[config.mk]
export PLATFORM = asap7
export DESIGN_NAME = ps2_host_tx
export DESIGN_NICKNAME = d
export VERILOG_FILES = /design/src/rtl/ps2_pkg.sv /design/src/rtl/ps2_sync_edge.sv /design/src/rtl/ps2_host_tx.sv
export SDC_FILE = /design/constraint.sdc
export NUM_CORES = 1
export LEC_CHECK = 0
export BUFFER_PORTS_ARGS = -buffer_cell BUFx2_ASAP7_75t_R
export CAP_MARGIN = 20
export CORE_ASPECT_RATIO = 1.75
export CORE_MARGIN = 1
export CORE_UTILIZATION = 45
export CORNER = TC
export CTS_CLUSTER_SIZE = 8
export DETAILED_ROUTE_END_ITERATION = 7
export HOLD_SLACK_MARGIN = 12.0
export PLACE_DENSITY = 0.6
export SYNTH_ARGS = -nofsm -noshare
export SYNTH_HDL_FRONTEND = slang
export SYNTH_SLANG_ARGS = --single-unit
[constraint.sdc]
# times in ps, capacitances in fF
create_clock -name clock -period 420 [get_ports clock]
set_input_delay 21 -clock clock [delete_from_list [all_inputs] [get_ports clock]]
set_output_delay 21 -clock clock [all_outputs]
set_load 2 [all_outputs]
[src/rtl/ps2_pkg.sv]
// Shared PS/2 definitions: host transmitter FSM states, frame constants and parity helper.
package ps2_pkg;

  typedef enum logic [3:0] {
    IDLE,
    INHIBIT,
    REQ,
    WAIT_FIRST,
    SHIFT,
    ACK,
    WAIT_IDLE,
    DONE,
    FAIL
  } ps2_state_t;

  localparam int PS2_DATA_BITS = 8;
  localparam int PS2_ACK_EDGE  = 11;

  // PS/2 frames carry odd parity: the parity bit makes the count of ones odd.
  function automatic logic odd_parity(input logic [PS2_DATA_BITS-1:0] b);
    return ~^b;
  endfunction

endpackage

[src/rtl/ps2_sync_edge.sv]
// Two-flop synchronizer for a raw PS/2 pin plus a falling-edge detector on the synced level.
module ps2_sync_edge (
  input  logic clock,
  input  logic reset,
  input  logic pin,
  output logic level,
  output logic fall
);

  logic meta_reg;
  logic sync_reg;
  logic prev_reg;

  // Idle PS/2 lines are high, so all stages reset to 1 to avoid a spurious edge.
  always_ff @(posedge clock or posedge reset) begin
    if (reset) begin
      meta_reg <= 1'b1;
      sync_reg <= 1'b1;
      prev_reg <= 1'b1;
    end else begin
      meta_reg <= pin;
      sync_reg <= meta_reg;
      prev_reg <= sync_reg;
    end
  end

  assign level = sync_reg;
  assign fall  = prev_reg & ~sync_reg;

endmodule

[src/rtl/ps2_host_tx.sv]
// Host-to-device PS/2 command transmitter: inhibit, request-to-send, clocked-out frame,
// device acknowledge check, with per-phase timeouts and a one-cycle done/ack_ok result.
module ps2_host_tx
  import ps2_pkg::*;
#(
  parameter int CLK_FREQ_HZ           = 50000000,
  parameter int INHIBIT_US            = 100,
  parameter int FIRST_EDGE_TIMEOUT_US = 15000,
  parameter int EDGE_TIMEOUT_US       = 2000
) (
  input  logic       clock,
  input  logic       reset,
  input  logic [7:0] tx_data,
  input  logic       tx_valid,
  output logic       tx_ready,
  input  logic       ps2_clk_i,
  input  logic       ps2_data_i,
  output logic       ps2_clk_oe,
  output logic       ps2_data_oe,
  output logic       done,
  output logic       ack_ok,
  output logic       busy
);

  localparam int CYC_PER_US  = CLK_FREQ_HZ / 1000000;
  localparam int INHIBIT_CYC = CYC_PER_US * INHIBIT_US;
  localparam int FIRST_CYC   = CYC_PER_US * FIRST_EDGE_TIMEOUT_US;
  localparam int EDGE_CYC    = CYC_PER_US * EDGE_TIMEOUT_US;
  localparam int MAX_A       = (INHIBIT_CYC > FIRST_CYC) ? INHIBIT_CYC : FIRST_CYC;
  localparam int MAX_CYC     = (MAX_A > EDGE_CYC) ? MAX_A : EDGE_CYC;
  localparam int CNT_W       = $clog2(MAX_CYC + 1);

  localparam logic [CNT_W-1:0] INHIBIT_LOAD = CNT_W'(INHIBIT_CYC - 1);
  localparam logic [CNT_W-1:0] FIRST_LOAD   = CNT_W'(FIRST_CYC - 1);
  localparam logic [CNT_W-1:0] EDGE_LOAD    = CNT_W'(EDGE_CYC - 1);
  // Edge count just before the stop-bit edge (fe 10).
  localparam logic [3:0]       STOP_PREV    = 4'(PS2_ACK_EDGE - 2);

  logic clk_level, clk_fall;
  logic data_level, data_fall;

  ps2_sync_edge u_clk_sync (
    .clock (clock),
    .reset (reset),
    .pin   (ps2_clk_i),
    .level (clk_level),
    .fall  (clk_fall)
  );

  ps2_sync_edge u_data_sync (
    .clock (clock),
    .reset (reset),
    .pin   (ps2_data_i),
    .level (data_level),
    .fall  (data_fall)
  );

  ps2_state_t               state_reg;
  logic [CNT_W-1:0]         cnt_reg;
  logic [3:0]               edge_reg;
  logic [PS2_DATA_BITS:0]   shift_reg;
  logic                     result_reg;
  logic                     clk_oe_reg;
  logic                     data_oe_reg;
  logic                     done_reg;
  logic                     ack_ok_reg;
  logic                     tx_ready_reg;
  logic                     busy_reg;

  logic watch;
  logic progress;

  // States where the device owns the clock and a stalled bus must time out.
  assign watch    = (state_reg == WAIT_FIRST) || (state_reg == SHIFT) ||
                    (state_reg == ACK) || (state_reg == WAIT_IDLE);
  assign progress = (state_reg == WAIT_IDLE) ? (clk_level & data_level) : clk_fall;

  always_ff @(posedge clock or posedge reset) begin
    if (reset) begin
      state_reg    <= IDLE;
      cnt_reg      <= '0;
      edge_reg     <= '0;
      shift_reg    <= '0;
      result_reg   <= 1'b0;
      clk_oe_reg   <= 1'b0;
      data_oe_reg  <= 1'b0;
      done_reg     <= 1'b0;
      ack_ok_reg   <= 1'b0;
      tx_ready_reg <= 1'b1;
      busy_reg     <= 1'b0;
    end else begin
      done_reg <= 1'b0;
      if (watch && !progress && cnt_reg == '0) begin
        clk_oe_reg  <= 1'b0;
        data_oe_reg <= 1'b0;
        done_reg    <= 1'b1;
        ack_ok_reg  <= 1'b0;
        state_reg   <= FAIL;
      end else begin
        case (state_reg)
          IDLE: begin
            if (tx_valid) begin
              shift_reg    <= {odd_parity(tx_data), tx_data};
              cnt_reg      <= INHIBIT_LOAD;
              clk_oe_reg   <= 1'b1;
              tx_ready_reg <= 1'b0;
              busy_reg     <= 1'b1;
              state_reg    <= INHIBIT;
            end
          end
          INHIBIT: begin
            if (cnt_reg == '0) begin
              data_oe_reg <= 1'b1;
              state_reg   <= REQ;
            end else begin
              cnt_reg <= cnt_reg - 1'b1;
            end
          end
          REQ: begin
            clk_oe_reg <= 1'b0;
            cnt_reg    <= FIRST_LOAD;
            state_reg  <= WAIT_FIRST;
          end
          WAIT_FIRST: begin
            if (clk_fall) begin
              data_oe_reg <= ~shift_reg[0];
              shift_reg   <= shift_reg >> 1;
              edge_reg    <= 4'd1;
              cnt_reg     <= EDGE_LOAD;
              state_reg   <= SHIFT;
            end else begin
              cnt_reg <= cnt_reg - 1'b1;
            end
          end
          SHIFT: begin
            if (clk_fall) begin
              cnt_reg  <= EDGE_LOAD;
              edge_reg <= edge_reg + 1'b1;
              if (edge_reg == STOP_PREV) begin
                data_oe_reg <= 1'b0;
                state_reg   <= ACK;
              end else begin
                data_oe_reg <= ~shift_reg[0];
                shift_reg   <= shift_reg >> 1;
              end
            end else begin
              cnt_reg <= cnt_reg - 1'b1;
            end
          end
          ACK: begin
            if (clk_fall) begin
              result_reg <= ~data_level;
              cnt_reg    <= EDGE_LOAD;
              state_reg  <= WAIT_IDLE;
            end else begin
              cnt_reg <= cnt_reg - 1'b1;
            end
          end
          WAIT_IDLE: begin
            if (progress) begin
              done_reg   <= 1'b1;
              ack_ok_reg <= result_reg;
              state_reg  <= DONE;
            end else begin
              cnt_reg <= cnt_reg - 1'b1;
            end
          end
          DONE, FAIL: begin
            tx_ready_reg <= 1'b1;
            busy_reg     <= 1'b0;
            state_reg    <= IDLE;
          end
          default: state_reg <= IDLE;
        endcase
      end
    end
  end

  assign tx_ready    = tx_ready_reg;
  assign busy        = busy_reg;
  assign ps2_clk_oe  = clk_oe_reg;
  assign ps2_data_oe = data_oe_reg;
  assign done        = done_reg;
  assign ack_ok      = ack_ok_reg;

  logic unused_data_fall;
  assign unused_data_fall = data_fall;

endmodule

==> results of run 1 <==
==> logic make-up (layout without fill, tap and decap cells) <==
logic type | Yosys count | in the layout | share of synthesized area [%]
AND/OR/NAND/NOR | 94 | 94 | 20.43
other | 1 | 49 | 0.1018
AO/OA/AOI/OAI | 108 | 108 | 27.83
buffers and inverters | 44 | 82 | 5.771
XOR/XNOR | 7 | 7 | 2.614
flip-flops | 49 | 49 | 43.25
==> worst max-delay path, stage by stage, from the launching register on <==
cell,delay [ps]
DFFASRHQNx1,75
BUFx3,36
OR2x2,26
NOR2x1,12
OA211x2,55
NOR2x1,55
AND4x1,46
OA21x2,25
AO21x1,15
==> final cells by class <==
cell class | count | area (um^2) | share of cell area (%)
multi-input cells | 209 | 21.86 | 42.93
clock buffers | 7 | 0.7582 | 1.489
well taps | 94 | 2.741 | 5.384
flip-flops and latches | 49 | 18.57 | 36.48
tie cells | 49 | 2.143 | 4.210
inverters | 29 | 1.283 | 2.520
repair buffers | 46 | 3.558 | 6.987
==> placed cells by master (no fill, tap or decap), types with 5 or more instances in the layout <==
cell type    netlist  routed
OR3x1             15      15
NAND2x1           19      19
INVx1             29      28
NOR2x1            10      10
OA211x2           13      13
BUFx3              3       9
AOI21x1           18      18
AND2x2             9       9
AND3x1            15      15
OR4x1              5       5
BUFx4              0       5
AO21x1            28      28
BUFx2             11      37
OAI21x1           12      12
OA21x2            18      18
AND4x2             5       5
OAI22x1            6       6
DFFASRHQNx1       49      49
AND4x1             8       8
TIEHIx1            1      49
XNOR2x2            6       6
==> where the power goes <==
part           switching (uW)  internal [uW]  total [uW]
clock network            41.2           32.0        73.2
logic                     235            193         428
registers                50.1            200         250
total                     326            426         752
==> what timing repair did <==
item | in CTS | in global routing
gates resized for setup | 0 | 0
hold buffers | 18 | 0
setup endpoints to repair | 0 | 0
endpoints found under the hold margin | 40 | 0
==> stage by stage <==
step                      cells  worst slack (ps)
after floorplan             351             102.3
after global placement      458             64.78
after detailed placement    458             62.46
after CTS                   483             59.50
after global routing        483             48.35
final                       483             56.07
==> routing by layer <==
metal / vias up / GRT usage (%) / share of wire [%]
M1: 1208 / - / -
M2: 1853 / 14.78 / 32
M3: 147 / 19.84 / 60
M4: 28 / 1.145 / 4.5
M5: 0 / 2.721 / 2.9
M6: 0 / 0 / 0
M7: - / 0 / 0
==> worst paths after layout <==
kind	from	end	slack, ps	depth (start not counted)
hold reg to reg	u_clk_sync.meta_reg	u_clk_sync.level	46	1
max in group asynchronous	reset	busy	306	4
setup reg to reg	state_reg[0]	cnt_reg[13]	56	8
setup / recovery	state_reg[0]	cnt_reg[13]	56	8
min in group clock	tx_valid	ps2_clk_oe	23	4
hold / removal	reset	ack_ok	14	3
==> impl_metrics.toml, run 1 <==
[grt]
grt_pass1_wl_mm = 1.444
track_usage_pct = 8.089
grt_max_degree = 37
overflow = 0
grt_pass1_vias = 2999

[timing]
rsz0062_at_grt = "false"
hold_violations = 0
period_share_pct = 86.65
post-route-min-period_ps = 363.9
skew_ps = 4.262
setup_viol = 0
max_freq_ghz = 2.748
setup_tns_ps = 0
whs_ps = 14.49
worst_pin_slew_ps = 169.8
maxSlewHeadroom_pct = 46.92
drv_slew = 0

[finish]
utilization_pct = 54.63
diodes = 0
drive_gt1_share_pct = 28.53
nets = 402
largest_reg_flops = 20
finalInstanceArea_um2 = 50.91
n_fill_cell = 521
syn2layout_area_growth_pct = 18.53

[synthesis]
yosysTopAreaCell = "DFFASRHQNx1"
synthesis.area_um2 = 42.95
ys_types = 33
synth_area_leaders = "DFFASRHQNx1, AO21x1, AOI21x1"
synth_ff_type = "DFFASRHQNx1"
yosysTopAreaCellShare_pct = 43.25
synthArstFlopShare_pct = 100.0
syn_area_per_cell_um2 = 0.1418
synth_cells = 303
synth.most_common_cell = "DFFASRHQNx1"
synth_commonest_cells = "DFFASRHQNx1, INVx1, AO21x1"
synth-seq-cells = 49
ys_seq_area_share_pct = 43.25
yosysWarnings = 1

[routing]
detailroute.via_count = 3236
route.detailed.drc = 0
m3_length_um = 534
antenna_left = 0
routed_wl_um = 891
first_pass_iters = 4
post_drt_wl_per_cell_um = 1.845
via_per_inst = 6.700
route.layer.m2.wl_um = 289
first_iter_violations = 42
wl_m4_um = 40

[clock_tree]
clk_pin_slew_ps = 25
tritoncts = "built"
h-tree-depth = 2
clock-sinks = 49
cts_setup_buffers = 0
cts_made_buffers = 5
cts_root_buf = "BUFx4"
clock_path_buffers = 2
clk_latency_ps = 58

[worst_setup_path]
worstSetupPathType = "reg -> reg"
cp-start-kind = "flop"
cp.arrival_ps = 405
crit_fanout = 11
worstPathRequired_ps = 462
endpoint_kind = "flop"

[power]
total_power_uw = 752.1
p_per_area_nw_per_um2 = 14770
irDropWorstVdd_uv = 2946
p_leak_uw = 0.03382

[place]
dpl.hpwl_um = 664.3
numPortBuffers = 18
routabilityCongestion = 0.5337
place_area_um2 = 48.84

[job]
drv_cap = 0

[die]
die-width_um = 9.385
row_count = 47
ios = 19
die_h_um = 14.92
die_area_um2 = 140.1
start_util_pct = 46.09
core_um2 = 93.20

[outcome]
status = "complete, no violations"

[worst_hold_path]
hp-class = "in -> async"
Power figures use the tool's default switching activity.
==> inputs of run 2 (changes only) <==
- CORE_ASPECT_RATIO: 1.75 -> default
==> run 2 against run 1 <==
Against the previous run: flip-flop and latch count stayed put; cell count decreased by 4.3%; wire length fell by 9.7%; global-route usage is 0.77 points lower; clock power up 8.1%; clock skew up 3.9 ps; total power shrank 0.29%; sequential share of layout area rose by 0.37 points; fmax shrank 1.4%; sequential power increased by 2%; critical path depth decreased by 1; clock-buffer cell count unchanged; critical path type unchanged; critical endpoint is now cnt_reg[11]; highest routed layer unchanged.
==> impl_metrics.toml, run 2 (synthesized netlist as in run 1, its figures left out) <==
[grt]
use_m3_pct = 14.47
track_usage_pct = 7.323
m2_usage_pct = 18.29
grt_max_degree = 36
busiest_layer = "M2"
grt_util_m4_pct = 1.695
overflow = 0
grt_pass1_vias = 2838
grt_pass1_wl_mm = 1.341

[job]
drv_cap = 0

[die]
die-width_um = 11.77
die_h_um = 11.77
ios = 19
die_area_um2 = 138.5
row_count = 35
start_util_pct = 46.76
core_um2 = 91.85

[worst_hold_path]
hp-class = "in -> reg"
min_from = "tx_data[4]"

[timing]
worst_pin_slew_ps = 169.1
max_freq_ghz = 2.710
drv_slew = 0
maxSlewHeadroom_pct = 47.16
skew_ps = 8.132
post-route-min-period_ps = 369.1
hold_violations = 0
setup_viol = 0
setup_tns_ps = 0
period_share_pct = 87.87
rsz0062_at_grt = "false"

[clock_tree]
ctsHoldBuffers = 19
clk_pin_slew_ps = 49
clock-sinks = 49
ctsResizeCount = 0
clk_latency_ps = 60
cts_setup_buffers = 0
cts_root_buf = "BUFx2"
h-tree-depth = 2
clock_path_buffers = 2
tritoncts = "built"
cts_made_buffers = 5

[worst_setup_path]
critPathLaunch = "state_reg[0]"
reg2reg_from = "state_reg[0]"
cp.arrival_ps = 424
worstPathRequired_ps = 475
crit_fanout = 20
worstSetupPathType = "reg -> reg"
endpoint_kind = "flop"
cp-start-kind = "flop"

[finish]
layout_common_cells = "DFFASRHQNx1, TIEHIx1, BUFx2, INVx1, AO21x1"
largest_reg_flops = 20
syn2layout_area_growth_pct = 17.34
diodes = 0
drive_gt1_share_pct = 29.08
nets = 404

[routing]
antenna_left = 0
first_iter_violations = 79
routed_wl_um = 805
route.detailed.drc = 0
post_drt_wl_per_cell_um = 1.742
first_pass_iters = 3
detailroute.via_count = 3172
via_per_inst = 6.866

[power]
p_per_area_nw_per_um2 = 14880
irDropWorstVdd_uv = 4675
p_leak_uw = 0.03387
total_power_uw = 749.9

[place]
routabilityCongestion = 0.5412
numPortBuffers = 18
dpl.hpwl_um = 578.2

[outcome]
status = "complete, no violations"
run 2: worst paths after layout:
check | endpoint | slack [ps] | depth (start not counted)
worst min register to register | u_data_sync.level | 44 | 1
max in group asynchronous | result_reg | 295 | 5
worst max register to register | cnt_reg[11] | 51 | 7
min in group asynchronous | shift_reg[2] | 23 | 4
worst min-delay path | shift_reg[4] | 14 | 5
worst max-delay path | cnt_reg[11] | 51 | 7
run 2: routing by layer:
layer	wire length (um)	part of all wire, %
M2	336	42
M3	392	49
M4	65	8.1
M5	10	1.2
M6	0	0
M7	0	0
run 2: report_power, final:
part           internal [uW]  switching (uW)
Combinational            194             222
Sequential               199            55.2
Clock                   33.3            45.8
Total                    427             323
run 2: stage by stage:
| stage | utilization, % | hold WS, ps | instance area [um^2] | setup slack (ps) | instances |
|---|---|---|---|---|---|
| floorplan | - | 10.62 | 45.05 | 102.3 | 351 |
| global placement | 52.35 | 26.45 | 48.08 | 60.65 | 434 |
| detailed placement | 52.35 | 26.52 | 48.08 | 59.96 | 434 |
| CTS | 54.79 | 13.55 | 50.33 | 53.40 | 461 |
| global route | 54.87 | 13.36 | 50.40 | 38.79 | 462 |
| finish | 54.87 | 14.28 | 50.40 | 50.95 | 462 |
run 2: area by class of cell:
type                    count  area [um^2]
inverters                  29        1.283
fillers                   503        41.45
multi-input cells         209        21.86
flip-flops and latches     49        18.57
well taps                  70        2.041
clock inverters             1      0.08748
clock buffers               7       0.7727
tie cells                  49        2.143
repair buffers             48        3.645
run 2: worst max-delay path, cell delays in order, from the launching register on:
cell and delay, ps:
DFFASRHQNx1 99, NAND2x1 35, OR5x1 42, AND4x1 43, OA21x2 59, BUFx3 39, OAI21x1 12, AO32x1 31
==> inputs of run 3 (changes only) <==
--- a/config.mk
+++ b/config.mk
@@ -14,4 +14,5 @@
 export DETAILED_ROUTE_END_ITERATION = 7
+export GPL_ROUTABILITY_DRIVEN = 0
 export HOLD_SLACK_MARGIN = 12.0
-export PLACE_DENSITY = 0.6
+export PLACE_DENSITY = 0.62
 export SYNTH_ARGS = -nofsm -noshare
==> constraint.sdc (replaced) <==
# times in ps, capacitances in fF
create_clock -name clock -period 335 [get_ports clock]
set_input_delay 67 -clock clock [delete_from_list [all_inputs] [get_ports clock]]
set_output_delay 67 -clock clock [all_outputs]
set_load 2 [all_outputs]
==> run 3 against run 2 <==
Against the previous run: fmax increased by 14%; flip-flop and latch count unchanged; via count about the same; clock skew decreased by 1.9 ps; clock-buffer cell count unchanged; first-iteration DRC count increased by 49%; largest power group unchanged; largest cell class unchanged; wire length increased by 2.5%; cell count increased by 0.43%; sequential power increased by 19%; clock power decreased by 2%.
==> impl_metrics.toml, run 3 (synthesized netlist as in run 1, its figures left out) <==
[clock_tree]
cts_root_buf = "BUFx2"
cts_made_buffers = 5
clock-sinks = 49
clk_latency_ps = 58
tritoncts = "built"
clock_path_buffers = 2
clk_pin_slew_ps = 45
h-tree-depth = 2

[place]
numPortBuffers = 18
dpl.hpwl_um = 618.6
place_inst = 453

[finish]
syn2layout_area_growth_pct = 17.89
nets = 406
utilization_pct = 55.13
diodes = 0
layout_common_cells = "DFFASRHQNx1, TIEHIx1, BUFx3, INVx1, AO21x1"
seq_area_um2 = 18.57
largest_reg_flops = 20
multiInputGateArea_um2 = 21.86
n_fill_cell = 509
drive_gt1_share_pct = 29.44
stdcell_count = 464

[power]
pwr-share-comb_pct = 60.0
switching_power_uw = 411.6
switching_share_pct = 43.20
p_clk_share_pct = 8.1
p_int_uw = 541.1
seqPwrFrac_pct = 31.9
p_leak_uw = 0.03531
irDropWorstVdd_uv = 5487
p_per_area_nw_per_um2 = 18810

[timing]
setup_viol = 0
hold_violations = 0
maxSlewHeadroom_pct = 61.67
setup_tns_ps = 0
rsz0062_at_grt = "false"
skew_ps = 6.266
drv_slew = 0
post-route-min-period_ps = 323.3
max_freq_ghz = 3.093
period_share_pct = 96.50
worst_pin_slew_ps = 122.7

[routing]
first_pass_iters = 4
detailroute.via_count = 3174
routed.top_layer = "M5"
post_drt_wl_per_cell_um = 1.778
route.detailed.drc = 0
via_per_inst = 6.841
antenna_left = 0
first_iter_violations = 118
routed_wl_um = 825
m3_length_um = 424
wl_m4_um = 62
route.layer.m2.wl_um = 324

[worst_setup_path]
worstPathRequired_ps = 373
crit_fanout = 14
cp-start-kind = "flop"
cp.arrival_ps = 361
endpoint_kind = "flop"
worstSetupPathType = "reg -> reg"

[job]
drv_cap = 0

[die]
die-width_um = 11.77
die_area_um2 = 138.5
ios = 19
core_um2 = 91.85
start_util_pct = 46.76
row_count = 35
die_h_um = 11.77

[grt]
track_usage_pct = 7.518
grt_pass1_vias = 2875
grt_max_degree = 28
overflow = 0
grt_pass1_wl_mm = 1.361

[outcome]
status = "complete, no violations"

[worst_hold_path]
hp-class = "in -> reg"
==> run 3: changes by cell type in the layout (fill, tap and decap cells not counted), sizes merged <==
cell and change:
BUF +2
==> run 3: cell type report <==
class | instances | share of cell area (%)
sequential | 49 | 36.68
multi-input combinational | 209 | 43.16
tie | 49 | 4.233
clock inverter | 1 | 0.1728
timing repair buffer | 50 | 8.177
inverter | 29 | 2.534
clock buffer | 7 | 1.008
tap | 70 | 4.031
==> run 3: worst paths after layout <==
kind / slack, ps / end / startpoint / cells after the start
max: 12 / cnt_reg[7] / state_reg[0] / 8
min: 18 / u_data_sync.meta_reg / ps2_data_i / 2
max reg2reg: 12 / cnt_reg[7] / state_reg[0] / 8
min reg2reg: 45 / u_clk_sync.level / u_clk_sync.meta_reg / 1
max in group asynchronous: 230 / state_reg[3] / reset / 3
min in group asynchronous: 23 / cnt_reg[13] / reset / 2
==> run 3: routing by layer <==
layer / GRT usage, % / vias up
M7: 0 / -
M6: 0 / 0
M5: 1.422 / 0
M4: 1.812 / 14
M3: 15.37 / 147
M2: 18.05 / 1796
M1: - / 1217
==> run 3: repair_timing <==
action / CTS / global route
setup endpoints to repair: 0 / 6
setup buffers: 0 / 1
hold endpoints to repair: 2 / 0
resized for setup: 0 / 0
hold buffers: 2 / 0
==> run 3: power groups by stage <==
| stage | Sequential, uW | Clock (uW) | Combinational [uW] |
|---|---|---|---|
| after floorplan | 310 | 0 | 469 |
| after global placement | 310 | 0 | 567 |
| after detailed placement | 309 | 0 | 570 |
| after CTS | 303 | 79.6 | 572 |
| after global routing | 307 | 83.4 | 600 |
| final | 304 | 77.5 | 571 |
==> run 3: metrics by stage <==
step | hold WS (ps) | setup slack (ps) | cell area [um^2] | power (uW)
2_1_floorplan | 46.63 | 17.32 | 45.05 | 779.4
3_3_place_gp | 46.80 | 16.74 | 49.81 | 876.6
3_5_place_dp | 47.34 | 12.51 | 49.81 | 879.0
4_1_cts | 15.96 | 5.697 | 50.55 | 954.6
5_1_grt | 12.95 | 3.025 | 50.64 | 990.7
6_report | 17.76 | 11.73 | 50.64 | 952.7
==> run 3: critical path, stage by stage (launching register included) <==
cell,delay (ps)
DFFASRHQNx1,82
BUFx3,37
INVx1,23
OR3x1,20
AND4x1,38
OA21x2,28
BUFx3,33
OAI21x1,19
AOI22x1,17
